==> src/rtl/dcache_linefill.sv <==
// Purpose : data-cache line fill engine; fetches one line as a burst and writes it into byte-lane RAM banks.
// Latency : burst request the cycle after fill_req; each beat is written one cycle after it arrives;
//           fill_done pulses one cycle after the last write.
// Backpres: the request holds until mem_rd_ack; beats are taken whenever mem_rd_valid is high (no stall);
//           fill_req is only accepted while idle and is dropped, not queued, while busy.
//
// Ports:
//   clk, reset                    - clock and synchronous active-high reset
//   fill_req/fill_addr/fill_line  - start a fill of the line holding fill_addr into data-RAM line fill_line
//   fill_busy, fill_done          - engine not idle / one-cycle completion pulse
//   mem_rd_req/mem_addr/mem_rd_ack- line-aligned burst read request handshake
//   mem_rd_valid/mem_rd_data      - returned burst beats, lowest word first
//   ram_addr/ram_data/ram_we      - shared address, packed byte lanes and per-lane write enables of the RAM banks

module dcache_linefill #(
    parameter int LINEBITS = 2,
    parameter int WORDBITS = 3
) (
    input  logic                         clk,
    input  logic                         reset,

    input  logic                         fill_req,
    input  logic [31:0]                  fill_addr,
    input  logic [LINEBITS-1:0]          fill_line,
    output logic                         fill_busy,
    output logic                         fill_done,

    output logic                         mem_rd_req,
    output logic [31:0]                  mem_addr,
    input  logic                         mem_rd_ack,
    input  logic                         mem_rd_valid,
    input  logic [31:0]                  mem_rd_data,

    output logic [LINEBITS+WORDBITS-1:0] ram_addr,
    output logic [31:0]                  ram_data,
    output logic [3:0]                   ram_we
);

    // Byte offset within a line, and the tag bits that remain above it.
    localparam int OFFBITS  = 2 + WORDBITS;
    localparam int TAGBITS  = 32 - OFFBITS;
    localparam int RAMABITS = LINEBITS + WORDBITS;

    localparam logic [WORDBITS-1:0] LAST_WORD = '1;
    localparam logic [WORDBITS-1:0] ONE_WORD  = 1;

    typedef enum logic [1:0] {
        S_IDLE,
        S_REQ,
        S_BEAT,
        S_DONE
    } state_t;

    state_t                r_state;
    state_t                w_next;

    // Fill context captured at acceptance.
    logic [TAGBITS-1:0]    r_tag;
    logic [LINEBITS-1:0]   r_line;
    logic [WORDBITS-1:0]   r_cnt;
    // Set once the final beat has been captured; blocks any further captures
    // and lets the FSM leave BEAT only after that beat's write cycle.
    logic                  r_last;

    // Registered RAM write port: one cycle between beat arrival and write.
    logic                  r_ram_we;
    logic [RAMABITS-1:0]   r_ram_addr;
    logic [31:0]           r_ram_data;

    logic                  w_busy;
    logic                  w_done;
    logic                  w_rd_req;
    logic                  w_accept;
    logic                  w_capture;

    // Low address bits select bytes inside the line and play no part in the fill.
    logic                  w_unused_offset;
    assign w_unused_offset = ^fill_addr[OFFBITS-1:0];

    assign w_accept  = (r_state == S_IDLE) && fill_req;
    // Beats are only meaningful in BEAT; a valid coinciding with the ack, or
    // arriving after the last beat, falls outside this window and is dropped.
    assign w_capture = (r_state == S_BEAT) && mem_rd_valid && !r_last;

    // ------------------------------------------------------------------
    // FSM: state register
    // ------------------------------------------------------------------
    always_ff @(posedge clk) begin
        if (reset) begin
            r_state <= S_IDLE;
        end else begin
            r_state <= w_next;
        end
    end

    // ------------------------------------------------------------------
    // FSM: next state and state-decoded outputs
    // ------------------------------------------------------------------
    always_comb begin
        w_next   = r_state;
        w_busy   = 1'b1;
        w_done   = 1'b0;
        w_rd_req = 1'b0;
        case (r_state)
            S_IDLE: begin
                w_busy = 1'b0;
                if (fill_req) begin
                    w_next = S_REQ;
                end
            end
            S_REQ: begin
                w_rd_req = 1'b1;
                if (mem_rd_ack) begin
                    w_next = S_BEAT;
                end
            end
            S_BEAT: begin
                // r_last is seen in the cycle the final beat is being written.
                if (r_last) begin
                    w_next = S_DONE;
                end
            end
            S_DONE: begin
                w_done = 1'b1;
                w_next = S_IDLE;
            end
            default: begin
                w_next = S_IDLE;
            end
        endcase
    end

    // ------------------------------------------------------------------
    // Fill context, beat counter and RAM write register
    // ------------------------------------------------------------------
    always_ff @(posedge clk) begin
        if (reset) begin
            r_tag      <= '0;
            r_line     <= '0;
            r_cnt      <= '0;
            r_last     <= 1'b0;
            r_ram_we   <= 1'b0;
            r_ram_addr <= '0;
            r_ram_data <= '0;
        end else begin
            r_ram_we <= 1'b0;

            if (w_accept) begin
                r_tag  <= fill_addr[31:OFFBITS];
                r_line <= fill_line;
                r_cnt  <= '0;
                r_last <= 1'b0;
            end

            if (w_capture) begin
                r_ram_we   <= 1'b1;
                r_ram_addr <= {r_line, r_cnt};
                r_ram_data <= mem_rd_data;
                // The counter stops on the last word instead of wrapping, so a
                // stray beat can never address word 0 again.
                if (r_cnt == LAST_WORD) begin
                    r_last <= 1'b1;
                end else begin
                    r_cnt <= r_cnt + ONE_WORD;
                end
            end
        end
    end

    // ------------------------------------------------------------------
    // Outputs. Reset forces every output low combinationally so a beat that
    // was registered just before reset is never written, and the interface
    // reads idle for the whole time reset is held.
    // ------------------------------------------------------------------
    assign fill_busy  = !reset && w_busy;
    assign fill_done  = !reset && w_done;
    assign mem_rd_req = !reset && w_rd_req;
    assign mem_addr   = reset ? 32'd0 : {r_tag, {OFFBITS{1'b0}}};
    assign ram_we     = reset ? 4'h0 : {4{r_ram_we}};
    assign ram_addr   = reset ? '0 : r_ram_addr;
    assign ram_data   = reset ? 32'd0 : r_ram_data;

endmodule

==> config.mk <==
export PLATFORM = asap7
export DESIGN_NAME = dcache_linefill
export DESIGN_NICKNAME = d
export VERILOG_FILES = /design/src/rtl/dcache_linefill.sv
export SDC_FILE = /design/constraint.sdc
export NUM_CORES = 1
export LEC_CHECK = 0
export BUFFER_PORTS_ARGS = -buffer_cell BUFx2_ASAP7_75t_R
export CORE_ASPECT_RATIO = 1.1
export CORE_UTILIZATION = 54
export CORNER = TC
export DETAILED_ROUTE_END_ITERATION = 6
export PLACE_DENSITY = 0.83
export SYNTH_ARGS = -nofsm -noshare
export SYNTH_HDL_FRONTEND = slang
export SYNTH_SLANG_ARGS = --single-unit
==> constraint.sdc <==
# times in ps, capacitances in fF
create_clock -name clk -period 480 [get_ports clk]
set_input_delay 48 -clock clk [delete_from_list [all_inputs] [get_ports clk]]
set_output_delay 48 -clock clk [all_outputs]
set_load 2 [all_outputs]
## Yosys cells after proc, flatten, opt, wreduce, memory -nomap -nowiden

Cells that the tools add are included.

| storage, ports and cells | value |
|---|---|
| register bits | 73 |
| input port bits | 71 |
| output and inout port bits | 76 |
| word-level logic and storage cells | 44 |

| operators by class | value |
|---|---|
| add/subtract/negate cells | 1 |
| equality and inequality tests | 7 |
| mux-type cells | 18 |
| reductions and logical operators | 10 |

Operators with widths:

| kind | count |
|---|---|
| 32-bit 2-to-1 mux | 2 |
| 3-bit 2-to-1 mux | 3 |
| 2-bit case mux with 4 select lines | 1 |
| 1-bit 2-to-1 mux | 7 |
| 1-bit logical AND | 6 |
| 2-bit 2-to-1 mux | 3 |
| 2-bit != test, second input constant | 3 |
| 5-bit 2-to-1 mux | 1 |
| 2-bit == test, second input constant | 2 |
| 4-bit 2-to-1 mux | 1 |
| 3-bit by 1-bit adder with 3-bit output, second input constant | 1 |
| 3-bit == test, second input constant | 1 |
| 3-bit AND reduction | 1 |
| 2-bit by 1-bit == test with 1-bit output, second input constant | 1 |
| 1-bit logical NOT | 2 |
| 2-bit logical NOT | 1 |

## Depth between registers and ports, before layout

Gate-level depths: netlist (run 1).

| depth | value |
|---|---|
| word-level depth | 5 |
| mapped depth | 6 |
| mapped depth without buffers | 4 |

## Least setup slack after synthesis (run 1)

Ideal clock, no wire load.

| path | value |
|---|---|
| path type | register -> register |
| start point | register r_state[0] |
| end point | register r_ram_data[25] |
| arrival time | 217.6 ps |
| required time | 459.9 ps |
| setup slack | 242.3 ps |
| cell stages (with the launch flop) | 7 |
| path buffers | 2 |
| cells stage by stage | DFFHQNx1 -> INVx3 -> OR4x1 -> BUFx6f -> BUFx12f -> NAND2x1 -> OA211x2 |

| on the way | value |
|---|---|
| longest elaborated chain between the ends | 3 |

RTL lines:

| element | line | RTL |
|---|---|---|
| from (decl) | 54 | `state_t r_state;` |
| from (signal assigned) | 92 | `r_state <= w_next;` |
| 2-bit == test | 83 | `assign w_capture = (r_state == S_BEAT) && mem_rd_valid && !r_last;` |
| 1-bit logical AND (2 in a row) | 83 |  |
| to (signal assigned) | 158 | `r_ram_data <= mem_rd_data;` |
| to (decl) | 68 | `logic [31:0] r_ram_data;` |

No other way between the ends.
A chain may end at the register's enable or synchronous reset.

## Worst setup path after layout (run 1)

| path | value |
|---|---|
| start point | register r_state[0] |
| end point | register r_ram_data[11] |

The elaborated chain is that of the path after synthesis.

==> run_results.csv, run 1 <==
group,metric,value,unit
clocking,cts.path.max_buffers,2,
power,vdd_ir_drop_max,1.84,mV
worst_setup_path,cp-start-kind,"register",
synthesis,yosys_warnings,1,
worst_setup_path,cp-end-kind,"register",
grt,overflow,0,
power,powerDensity,6600,nW/um^2
floorplan,core,86.6,um^2
floorplan,ios,147,
floorplan,die_area,130,um^2
job,cap_viol_max_count,0,
timing,drv_slew,0,
clocking,cts.htree.levels,3,
clocking,numCtsBuffers,9,
worst_setup_path,r2r_start,"r_state[0]",
placement,gp_congestion,0.531,
floorplan,die-width,11.0,um
worst_setup_path,critPathLaunch,"r_state[0]",
drt,drt_iter0_drc,123,
synthesis,synth_seq_area_share,44.6,%
min_path,hold_start,"mem_rd_data[19]",
drt,ant_nets,0,
grt,grt_pass1_wl,1460,um
synthesis,syn-instance-count,352,
grt,track_usage,8.57,%
drt,route.vias.total,3459,
synthesis,syn-mean-instance-area,0.136,um^2
min_path,hold_depth,2,
worst_setup_path,cp.required,529,ps
floorplan,rows,36,
timing,finalSetupTns,0,ps
clocking,clk_latency,64,ps
clocking,cts_setup_buffers,0,
timing,skew,6.14,ps
placement,dp_slack,172,ps
clocking,cts_resized,0,
synthesis,netlist_area,47.8,um^2
timing,setup-violations-final,0,
clocking,tritoncts,"built",
timing,period_share,66.5,%
synthesis,async_flop_share,0,%
timing,finalCriticalPeriod,319,ps
timing,relSlewSlack,30.2,%
worst_setup_path,r2r_end,"r_ram_data[11]",
floorplan,die_h,11.9,um
min_path,min_to,"r_ram_data[19]",
clocking,clk_pin_slew_worst_paths,35,ps
clocking,cts-root-buf,"BUFx2",
floorplan,initial_core_util,55.2,%
worst_setup_path,crit_fanout,74,
layout,final_nets,540,
layout,syn_to_final_growth,22.2,%
drt,first_pass_iters,4,
grt,grt_max_degree,75,
layout,nFillCells,475,
clocking,hold_buffers,0,
clocking,cts_sinks,73,
worst_setup_path,worstSetupPathType,"register to register",
timing,tightestPinTransition,223,ps
worst_setup_path,r2r_cells,5,
placement,numPortBuffers,136,
grt,grt_pass1_vias,3286,
layout,drive_above_1_share,49.0,%
timing,rsz0062_at_grt,"false",
timing,fmax,3130,MHz
placement,post-dp-hpwl,649,um
drt,remaining_drc_errors,0,
timing,hold_viol,0,
drt,routed_wl,914,um
drt,viasPerCell,6.35,
synthesis,yosys_register_bits,73,
layout,n_antenna_cell,0,
synthesis,synthFlopType,"DFFHQNx1",
worst_setup_path,rrSetupSlack,161,ps
power,p_leak,52.5,nW
min_path,hold_path_class,"input port to register",
outcome,status,"finished clean",
drt,wire_per_inst,1.68,um
worst_setup_path,arrival,368,ps
timing,layout_setup_ws,161,ps
synthesis,ys_types,26,
==> flip-flops by register name, indices dropped and copies added (netlist names) <==
register,count
r_tag,27
r_cnt,3
r_ram_data,32
r_ram_we,1
r_state,2
r_ram_addr,5
r_line,2
r_last,1
==> cell usage after synthesis (all sizes together), types with 2 or more instances <==
cell    instances  area share (%)
DFFHQN         73              45
INV            12             1.2
OA21            2            0.43
AND3            4            0.73
OA211          64              16
AOI21           4            0.98
BUF            38             7.8
NAND2          63              12
OR3             7             1.3
AND2            2            0.37
OR2             4            0.73
AO21            6             1.1
NOR2           66              12
==> stage by stage <==
step | hold slack [ps] | instance area (um^2) | total power (W) | utilization (%) | cells
floorplan | 61.5 | 48.0 | 0.000259 | - | 356
global placement | 64.6 | 56.7 | 0.000273 | 65.5 | 530
detailed placement | 65.3 | 56.7 | 0.000274 | 65.5 | 530
CTS | 7.74 | 58.4 | 0.000387 | 67.4 | 545
global route | 1.91 | 58.4 | 0.000397 | 67.4 | 545
finish | 9.88 | 58.4 | 0.000385 | 67.4 | 545
==> cell families (layout without fill, tap and decap cells) <==
family / after synthesis / count (layout) / share of synthesized area, %
AO/OA/AOI/OAI: 79 / 79 / 18.9
XOR/XNOR: 1 / 1 / 0.336
AND/OR/NAND/NOR: 148 / 148 / 27.2
flip-flops: 73 / 73 / 44.6
other: 1 / 5 / 0.0915
buffers and inverters: 50 / 167 / 8.94
==> per-layer routing <==
layer  part of all wire [%]  up-vias  routed length, um  GRT usage (%)
M1                        -     1397                  -              -
M2                       36     1728                326           18.1
M3                       41      244                378           14.2
M4                       14       90                127           5.25
M5                      9.0        0                 82           5.24
M6                        0        0                  0              0
M7                        0        -                  0              0
==> where the power goes <==
part           internal (W)  switching, W
clock network     0.0000592     0.0000595
logic             0.0000324     0.0000306
registers          0.000194    0.00000910
==> critical path: stages, from the launching register on <==
cell and delay (ps):
DFFHQNx1 80, INVx3 21, OR4x1 40, BUFx3 70, NAND2x1 34, OA211x2 32
==> layout make-up <==
| type | count | area [um^2] | area share, % |
|---|---|---|---|
| sequential | 73 | 21.3 | 36.5 |
| inverter | 12 | 0.583 | 0.999 |
| multi-input combinational | 228 | 22.2 | 38.0 |
| clock buffer | 15 | 1.66 | 2.85 |
| timing repair buffer | 140 | 10.3 | 17.7 |
| tap | 72 | 2.10 | 3.60 |
| tie | 5 | 0.219 | 0.375 |
==> cell usage in the layout, fill, tap and decap left out, drive strengths merged <==
cell type / Yosys / routed
AND2: 2 / 2
AND3: 4 / 4
AND4: 1 / 1
AO21: 6 / 6
AO32: 1 / 1
AOI21: 4 / 4
BUF: 38 / 155
DFFHQN: 73 / 73
INV: 12 / 12
NAND2: 63 / 63
NOR2: 66 / 66
OA21: 2 / 2
OA211: 64 / 64
OA22: 1 / 1
OAI21: 1 / 1
OR2: 4 / 4
OR3: 7 / 7
OR4: 1 / 1
TIELO: 1 / 5
XNOR2: 1 / 1
==> worst max path at each step <==
stage / endpoint / depth (start not counted)
after CTS: r_cnt[2] / 5
after detailed placement: r_tag[6] / 4
final: r_ram_data[11] / 5
after global routing: r_cnt[2] / 5
after floorplan: r_ram_data[25] / 6
after global placement: r_tag[3] / 4
Power figures use the tool's default switching activity.
==> inputs of run 2 (changes only) <==
--- a/config.mk
+++ b/config.mk
@@ -5,12 +5,13 @@
 export SDC_FILE = /design/constraint.sdc
 export NUM_CORES = 1
 export LEC_CHECK = 0
+export ABC_AREA = 1
 export BUFFER_PORTS_ARGS = -buffer_cell BUFx2_ASAP7_75t_R
 export CORE_ASPECT_RATIO = 1.1
-export CORE_UTILIZATION = 54
+export CORE_UTILIZATION = 50
 export CORNER = TC
 export DETAILED_ROUTE_END_ITERATION = 6
-export PLACE_DENSITY = 0.83
+export PLACE_DENSITY = 0.77
 export SYNTH_ARGS = -nofsm -noshare
 export SYNTH_HDL_FRONTEND = slang
 export SYNTH_SLANG_ARGS = --single-unit
==> constraint.sdc (replaced) <==
# times in ps, capacitances in fF
create_clock -name clk -period 320 [get_ports clk]
set_input_delay 32 -clock clk [delete_from_list [all_inputs] [get_ports clk]]
set_output_delay 32 -clock clk [all_outputs]
set_load 2 [all_outputs]
==> run_results.csv, run 2 <==
group,metric,value,unit
worst_setup_path,critPathMaxStageDelay,72,ps
worst_setup_path,crit_fanout,27,
floorplan,die_h,12.4,um
drt,first_pass_iters,3,
synthesis,synthTopCellsByCount,"INVx1, DFFHQNx1, NOR2x1",
clocking,cts_setup_buffers,0,
placement,post-place-cells,574,
power,powerDensity,8890,nW/um^2
layout,final_cell_mix,"BUFx2, INVx1, DFFHQNx1, NOR2x1, AOI22x1",
worst_setup_path,cp-end-kind,"register",
synthesis,async_flop_share,0,%
synthesis,synthFlopType,"DFFHQNx1",
synthesis,netlist_area,48.9,um^2
synthesis,synth.area.top_cells,"DFFHQNx1, NOR2x1, AOI22x1, AOI21x1, INVx1",
floorplan,core,96.4,um^2
clocking,cts-root-buf,"BUFx2",
timing,rsz0062_at_grt,"false",
clocking,cts_sinks,73,
timing,relSlewSlack,66.8,%
worst_setup_path,path_cells,"NAND2x1, NOR2x1, INVx2, BUFx6f, AOI21x1, OA21x2",
timing,finalCriticalPeriod,272,ps
synthesis,netlist.top_cell.by_area,"DFFHQNx1",
clocking,clk_pin_slew_worst_paths,35,ps
job,cap_viol_max_count,0,
outcome,status,"finished clean",
drt,routed_wl,1060,um
worst_setup_path,crit_path_top_delay_cell,"DFFHQNx1",
layout,reg.largest.list,"r_ram_data (32), r_tag (27), r_ram_addr (5)",
worst_setup_path,arrival,324,ps
timing,finalSetupTns,0,ps
layout,fin_area,70.0,um^2
grt,grt_max_degree,42,
power,vdd_ir_drop_max,3.36,mV
drt,topRoutingLayerUsed,"M5",
layout,instances_no_fill,710,
timing,period_share,85.0,%
clocking,cts_resized,0,
synthesis,syn-instance-count,382,
floorplan,initial_core_util,50.8,%
clocking,numCtsBuffers,9,
timing,fmax,3680,MHz
synthesis,ys_types,25,
min_path,hold_depth,4,
layout,n_antenna_cell,0,
layout,regMostFlops,"r_ram_data",
placement,post-dp-hpwl,676,um
layout,drive_above_1_share,50.5,%
worst_setup_path,worstSetupPathType,"register to register",
placement,gp_congestion,0.546,
floorplan,die-width,11.4,um
clocking,cts.htree.levels,3,
layout,syn_to_final_growth,42.9,%
drt,remaining_drc_errors,0,
grt,overflow,0,
synthesis,yosys_register_bits,73,
synthesis,syn-mean-instance-area,0.128,um^2
drt,viasPerCell,5.58,
clocking,tritoncts,"built",
layout,layout_commonest_cell,"BUFx2",
drt,drt_iter0_drc,78,
clocking,cts.path.max_buffers,2,
grt,grt_pass1_vias,3723,
placement,place_area,59.3,um^2
layout,largest_reg_flops,32,
synthesis,yosys_warnings,1,
timing,skew,5.88,ps
drt,ant_nets,0,
drt,route.vias.total,3963,
power,fin_total_pwr,0.000622,W
timing,hold_viol,0,
timing,setup-violations-final,0,
drt,wire_per_inst,1.49,um
floorplan,ios,147,
timing,tightestPinTransition,106,ps
min_path,hold_path_class,"input port to register",
drt,drt-m2-wl,389,um
timing,drv_slew,0,
grt,grt_pass1_wl,1640,um
worst_setup_path,cp.required,372,ps
worst_setup_path,r2r_cells,6,
floorplan,die_area,141,um^2
floorplan,rows,38,
synthesis,synthMostInstantiatedCell,"INVx1",
worst_setup_path,cp-start-kind,"register",
placement,numPortBuffers,136,
grt,track_usage,8.71,%
clocking,hold_buffers,79,
synthesis,synth_seq_area_share,43.5,%
layout,final_nets,702,
power,p_leak,64.5,nW
layout,nFillCells,459,
drt,route.m3.wl,501,um
clocking,clk_latency,63,ps
synthesis,synth_top_area_share,43.5,%
drt,wl_m4,112,um
-- run 2: layout make-up --
cell class | instances | area, um^2 | area share, %
multi-input cells | 195 | 20.9 | 29.9
tie cells | 5 | 0.219 | 0.313
inverters | 80 | 3.59 | 5.13
repair buffers | 267 | 20.0 | 28.6
clock buffers | 14 | 1.78 | 2.54
flip-flops and latches | 73 | 21.3 | 30.4
well taps | 76 | 2.22 | 3.17
-- run 2: layer usage --
metal	up-vias	global-route usage (%)
M3	237	16.7
M1	1677	-
M5	0	3.11
M4	74	4.80
M6	0	0
M2	1975	18.3
M7	-	0
-- run 2: cell families after synthesis --
kind of cell              synth area share (%)
and+or+nand+nor                           15.9
xor gates and xnor gates                 0.655
other                                   0.0894
DFF                                       43.5
AOI/OAI and AO/OA                         26.1
buffers and inverters                     13.7
-- run 2: critical path, delay by kind of cell (launching register included) --
family / cells / cell delay, ps
and+or+nand+nor: 2 / 56
buffers and inverters: 2 / 77
AOI/OAI and AO/OA: 2 / 43
DFF: 1 / 72
-- run 2: path summary, 6_finish.rpt --
kind | start | to | slack, ps
setup reg to reg | r_state[0] | r_tag[16] | 48
hold / removal | mem_rd_data[12] | r_ram_data[12] | 6
setup / recovery | r_state[0] | r_tag[16] | 48
hold reg to reg | r_line[1] | r_ram_addr[4] | 55
-- run 2: power breakdown --
part	internal, W	total (W)	switching [W]
clock	0.000101	0.000191	0.0000898
sequential	0.000293	0.000306	0.0000131
combinational	0.0000653	0.000125	0.0000599
total	0.000459	0.000622	0.000163
-- run 2: stage by stage --
step	util, %	hold slack [ps]	worst slack [ps]
4_1_cts	69.3	0.108	53.7
5_1_grt	72.6	1.15	41.3
6_report	72.6	6.38	48.0
3_3_place_gp	61.5	55.6	57.9
3_5_place_dp	61.5	55.8	55.3
2_1_floorplan	-	37.8	90.8
==> inputs of run 3 (changes only) <==
==> constraint.sdc (replaced) <==
# times in ps, capacitances in fF
create_clock -name clk -period 260 [get_ports clk]
set_input_delay 26 -clock clk [delete_from_list [all_inputs] [get_ports clk]]
set_output_delay 26 -clock clk [all_outputs]
set_load 2 [all_outputs]
==> run_results.csv, run 3 (synthesis gave the netlist of run 2 again) <==
group,metric,value,unit
clocking,cts_sinks,73,
timing,tightestPinTransition,66.1,ps
placement,post-dp-hpwl,690,um
job,cap_viol_max_count,0,
clocking,clk_latency,63,ps
layout,reg.largest.list,"r_ram_data (32), r_tag (27), r_ram_addr (5)",
floorplan,ios,147,
clocking,cts.htree.levels,3,
worst_setup_path,critPathLaunch,"r_state[0]",
worst_setup_path,crit_path_end,"r_tag[13]",
drt,ant_nets,0,
clocking,cts-root-buf,"BUFx2",
floorplan,die-width,11.4,um
clocking,cts.path.max_buffers,2,
layout,final_cell_mix,"BUFx2, INVx1, DFFHQNx1, NOR2x1, AOI22x1",
floorplan,initial_core_util,50.8,%
timing,finalCriticalPeriod,247,ps
timing,hold_viol,0,
drt,drt-m2-wl,384,um
floorplan,die_h,12.4,um
timing,setup-violations-final,0,
layout,layout_commonest_cell,"BUFx2",
placement,place_area,59.6,um^2
timing,rsz0062_at_grt,"false",
layout,post-route-util,73.0,%
floorplan,rows,38,
timing,finalSetupTns,0,ps
drt,wl_m4,116,um
drt,viasPerCell,5.50,
clocking,cts_setup_buffers,0,
worst_setup_path,critPathMaxStageDelay,73,ps
worst_setup_path,arrival,299,ps
power,vdd_ir_drop_max,4.02,mV
drt,route.vias.total,3957,
timing,period_share,94.8,%
timing,holdWs,5.13,ps
grt,grt_pass1_wl,1700,um
worst_setup_path,cp-end-kind,"register",
clocking,tritoncts,"built",
timing,skew,5.38,ps
worst_setup_path,r2r_cells,6,
power,p_leak,65.1,nW
layout,nFillCells,493,
worst_setup_path,cp.required,312,ps
layout,n_antenna_cell,0,
outcome,status,"finished clean",
worst_setup_path,r2r_start,"r_state[0]",
worst_setup_path,cp-start-kind,"register",
drt,wire_per_inst,1.44,um
drt,drt_iter0_drc,62,
clocking,cts_resized,0,
drt,first_pass_iters,4,
layout,drive_above_1_share,51.2,%
power,fin_total_pwr,0.000741,W
floorplan,die_area,141,um^2
worst_setup_path,rrSetupSlack,13,ps
placement,numPortBuffers,136,
timing,drv_slew,0,
grt,track_usage,9.13,%
worst_setup_path,r2r_end,"r_tag[13]",
worst_setup_path,crit_fanout,42,
drt,routed_wl,1040,um
worst_setup_path,crit_path_top_delay_cell,"DFFHQNx1",
grt,overflow,0,
placement,gp_congestion,0.541,
floorplan,core,96.4,um^2
min_path,hold_path_class,"input port to register",
layout,syn_to_final_growth,43.8,%
layout,largest_reg_flops,32,
grt,grt_pass1_vias,3916,
power,powerDensity,10500,nW/um^2
worst_setup_path,path_cells,"NAND2x1, NOR2x1, INVx2, BUFx10, AOI21x1, OA21x2",
drt,route.m3.wl,478,um
clocking,numCtsBuffers,9,
clocking,hold_buffers,120,
clocking,clk_pin_slew_worst_paths,34,ps
timing,relSlewSlack,79.4,%
timing,fmax,4060,MHz
layout,fin_area,70.4,um^2
grt,grt_max_degree,43,
layout,regMostFlops,"r_ram_data",
worst_setup_path,worstSetupPathType,"register to register",
drt,remaining_drc_errors,0,
layout,final_nets,709,
==> run 3: critical path, delay by kind of cell (launching register included) <==
family / cells / cell delay, ps
AO/OA/AOI/OAI: 2 / 43
flip-flops: 1 / 73
AND/OR/NAND/NOR: 2 / 57
buffers and inverters: 2 / 49
==> run 3: per-layer routing <==
layer	vias up	track usage (%)	share of wire, %
M7	-	0	0
M2	1959	18.9	37
M5	0	3.91	5.4
M1	1693	-	-
M4	69	4.38	11
M6	0	0	0
M3	236	17.8	46
==> run 3: where the power goes <==
| group | total, W | internal [W] | switching, W |
|---|---|---|---|
| Clock | 0.000209 | 0.0000980 | 0.000111 |
| Sequential | 0.000376 | 0.000360 | 0.0000162 |
| Combinational | 0.000156 | 0.0000821 | 0.0000735 |
==> run 3: final cells by class <==
| type | instances | area [um^2] | share of cell area, % |
|---|---|---|---|
| multi-input combinational | 195 | 20.9 | 29.7 |
| timing repair buffer | 274 | 20.6 | 29.2 |
| inverter | 80 | 3.59 | 5.10 |
| sequential | 73 | 21.3 | 30.2 |
| tie | 5 | 0.219 | 0.311 |
| clock buffer | 16 | 1.60 | 2.28 |
| tap | 76 | 2.22 | 3.15 |
==> run 3: worst min path at each step <==
stage	start	endpoint	depth (start not counted)
floorplan	mem_rd_data[10]	r_ram_data[10]	2
CTS	fill_addr[25]	r_tag[20]	2
finish	mem_rd_valid	r_ram_addr[1]	4
global placement	mem_rd_data[8]	r_ram_data[8]	3
global route	mem_rd_valid	r_ram_addr[1]	4
detailed placement	mem_rd_data[8]	r_ram_data[8]	3
==> run 3: metrics by stage <==
stage          cells  worst slack [ps]
2_1_floorplan    386              30.8
3_3_place_gp     577              25.4
3_5_place_dp     577              21.2
4_1_cts          713              14.1
5_1_grt          719              3.75
6_report         719              13.4
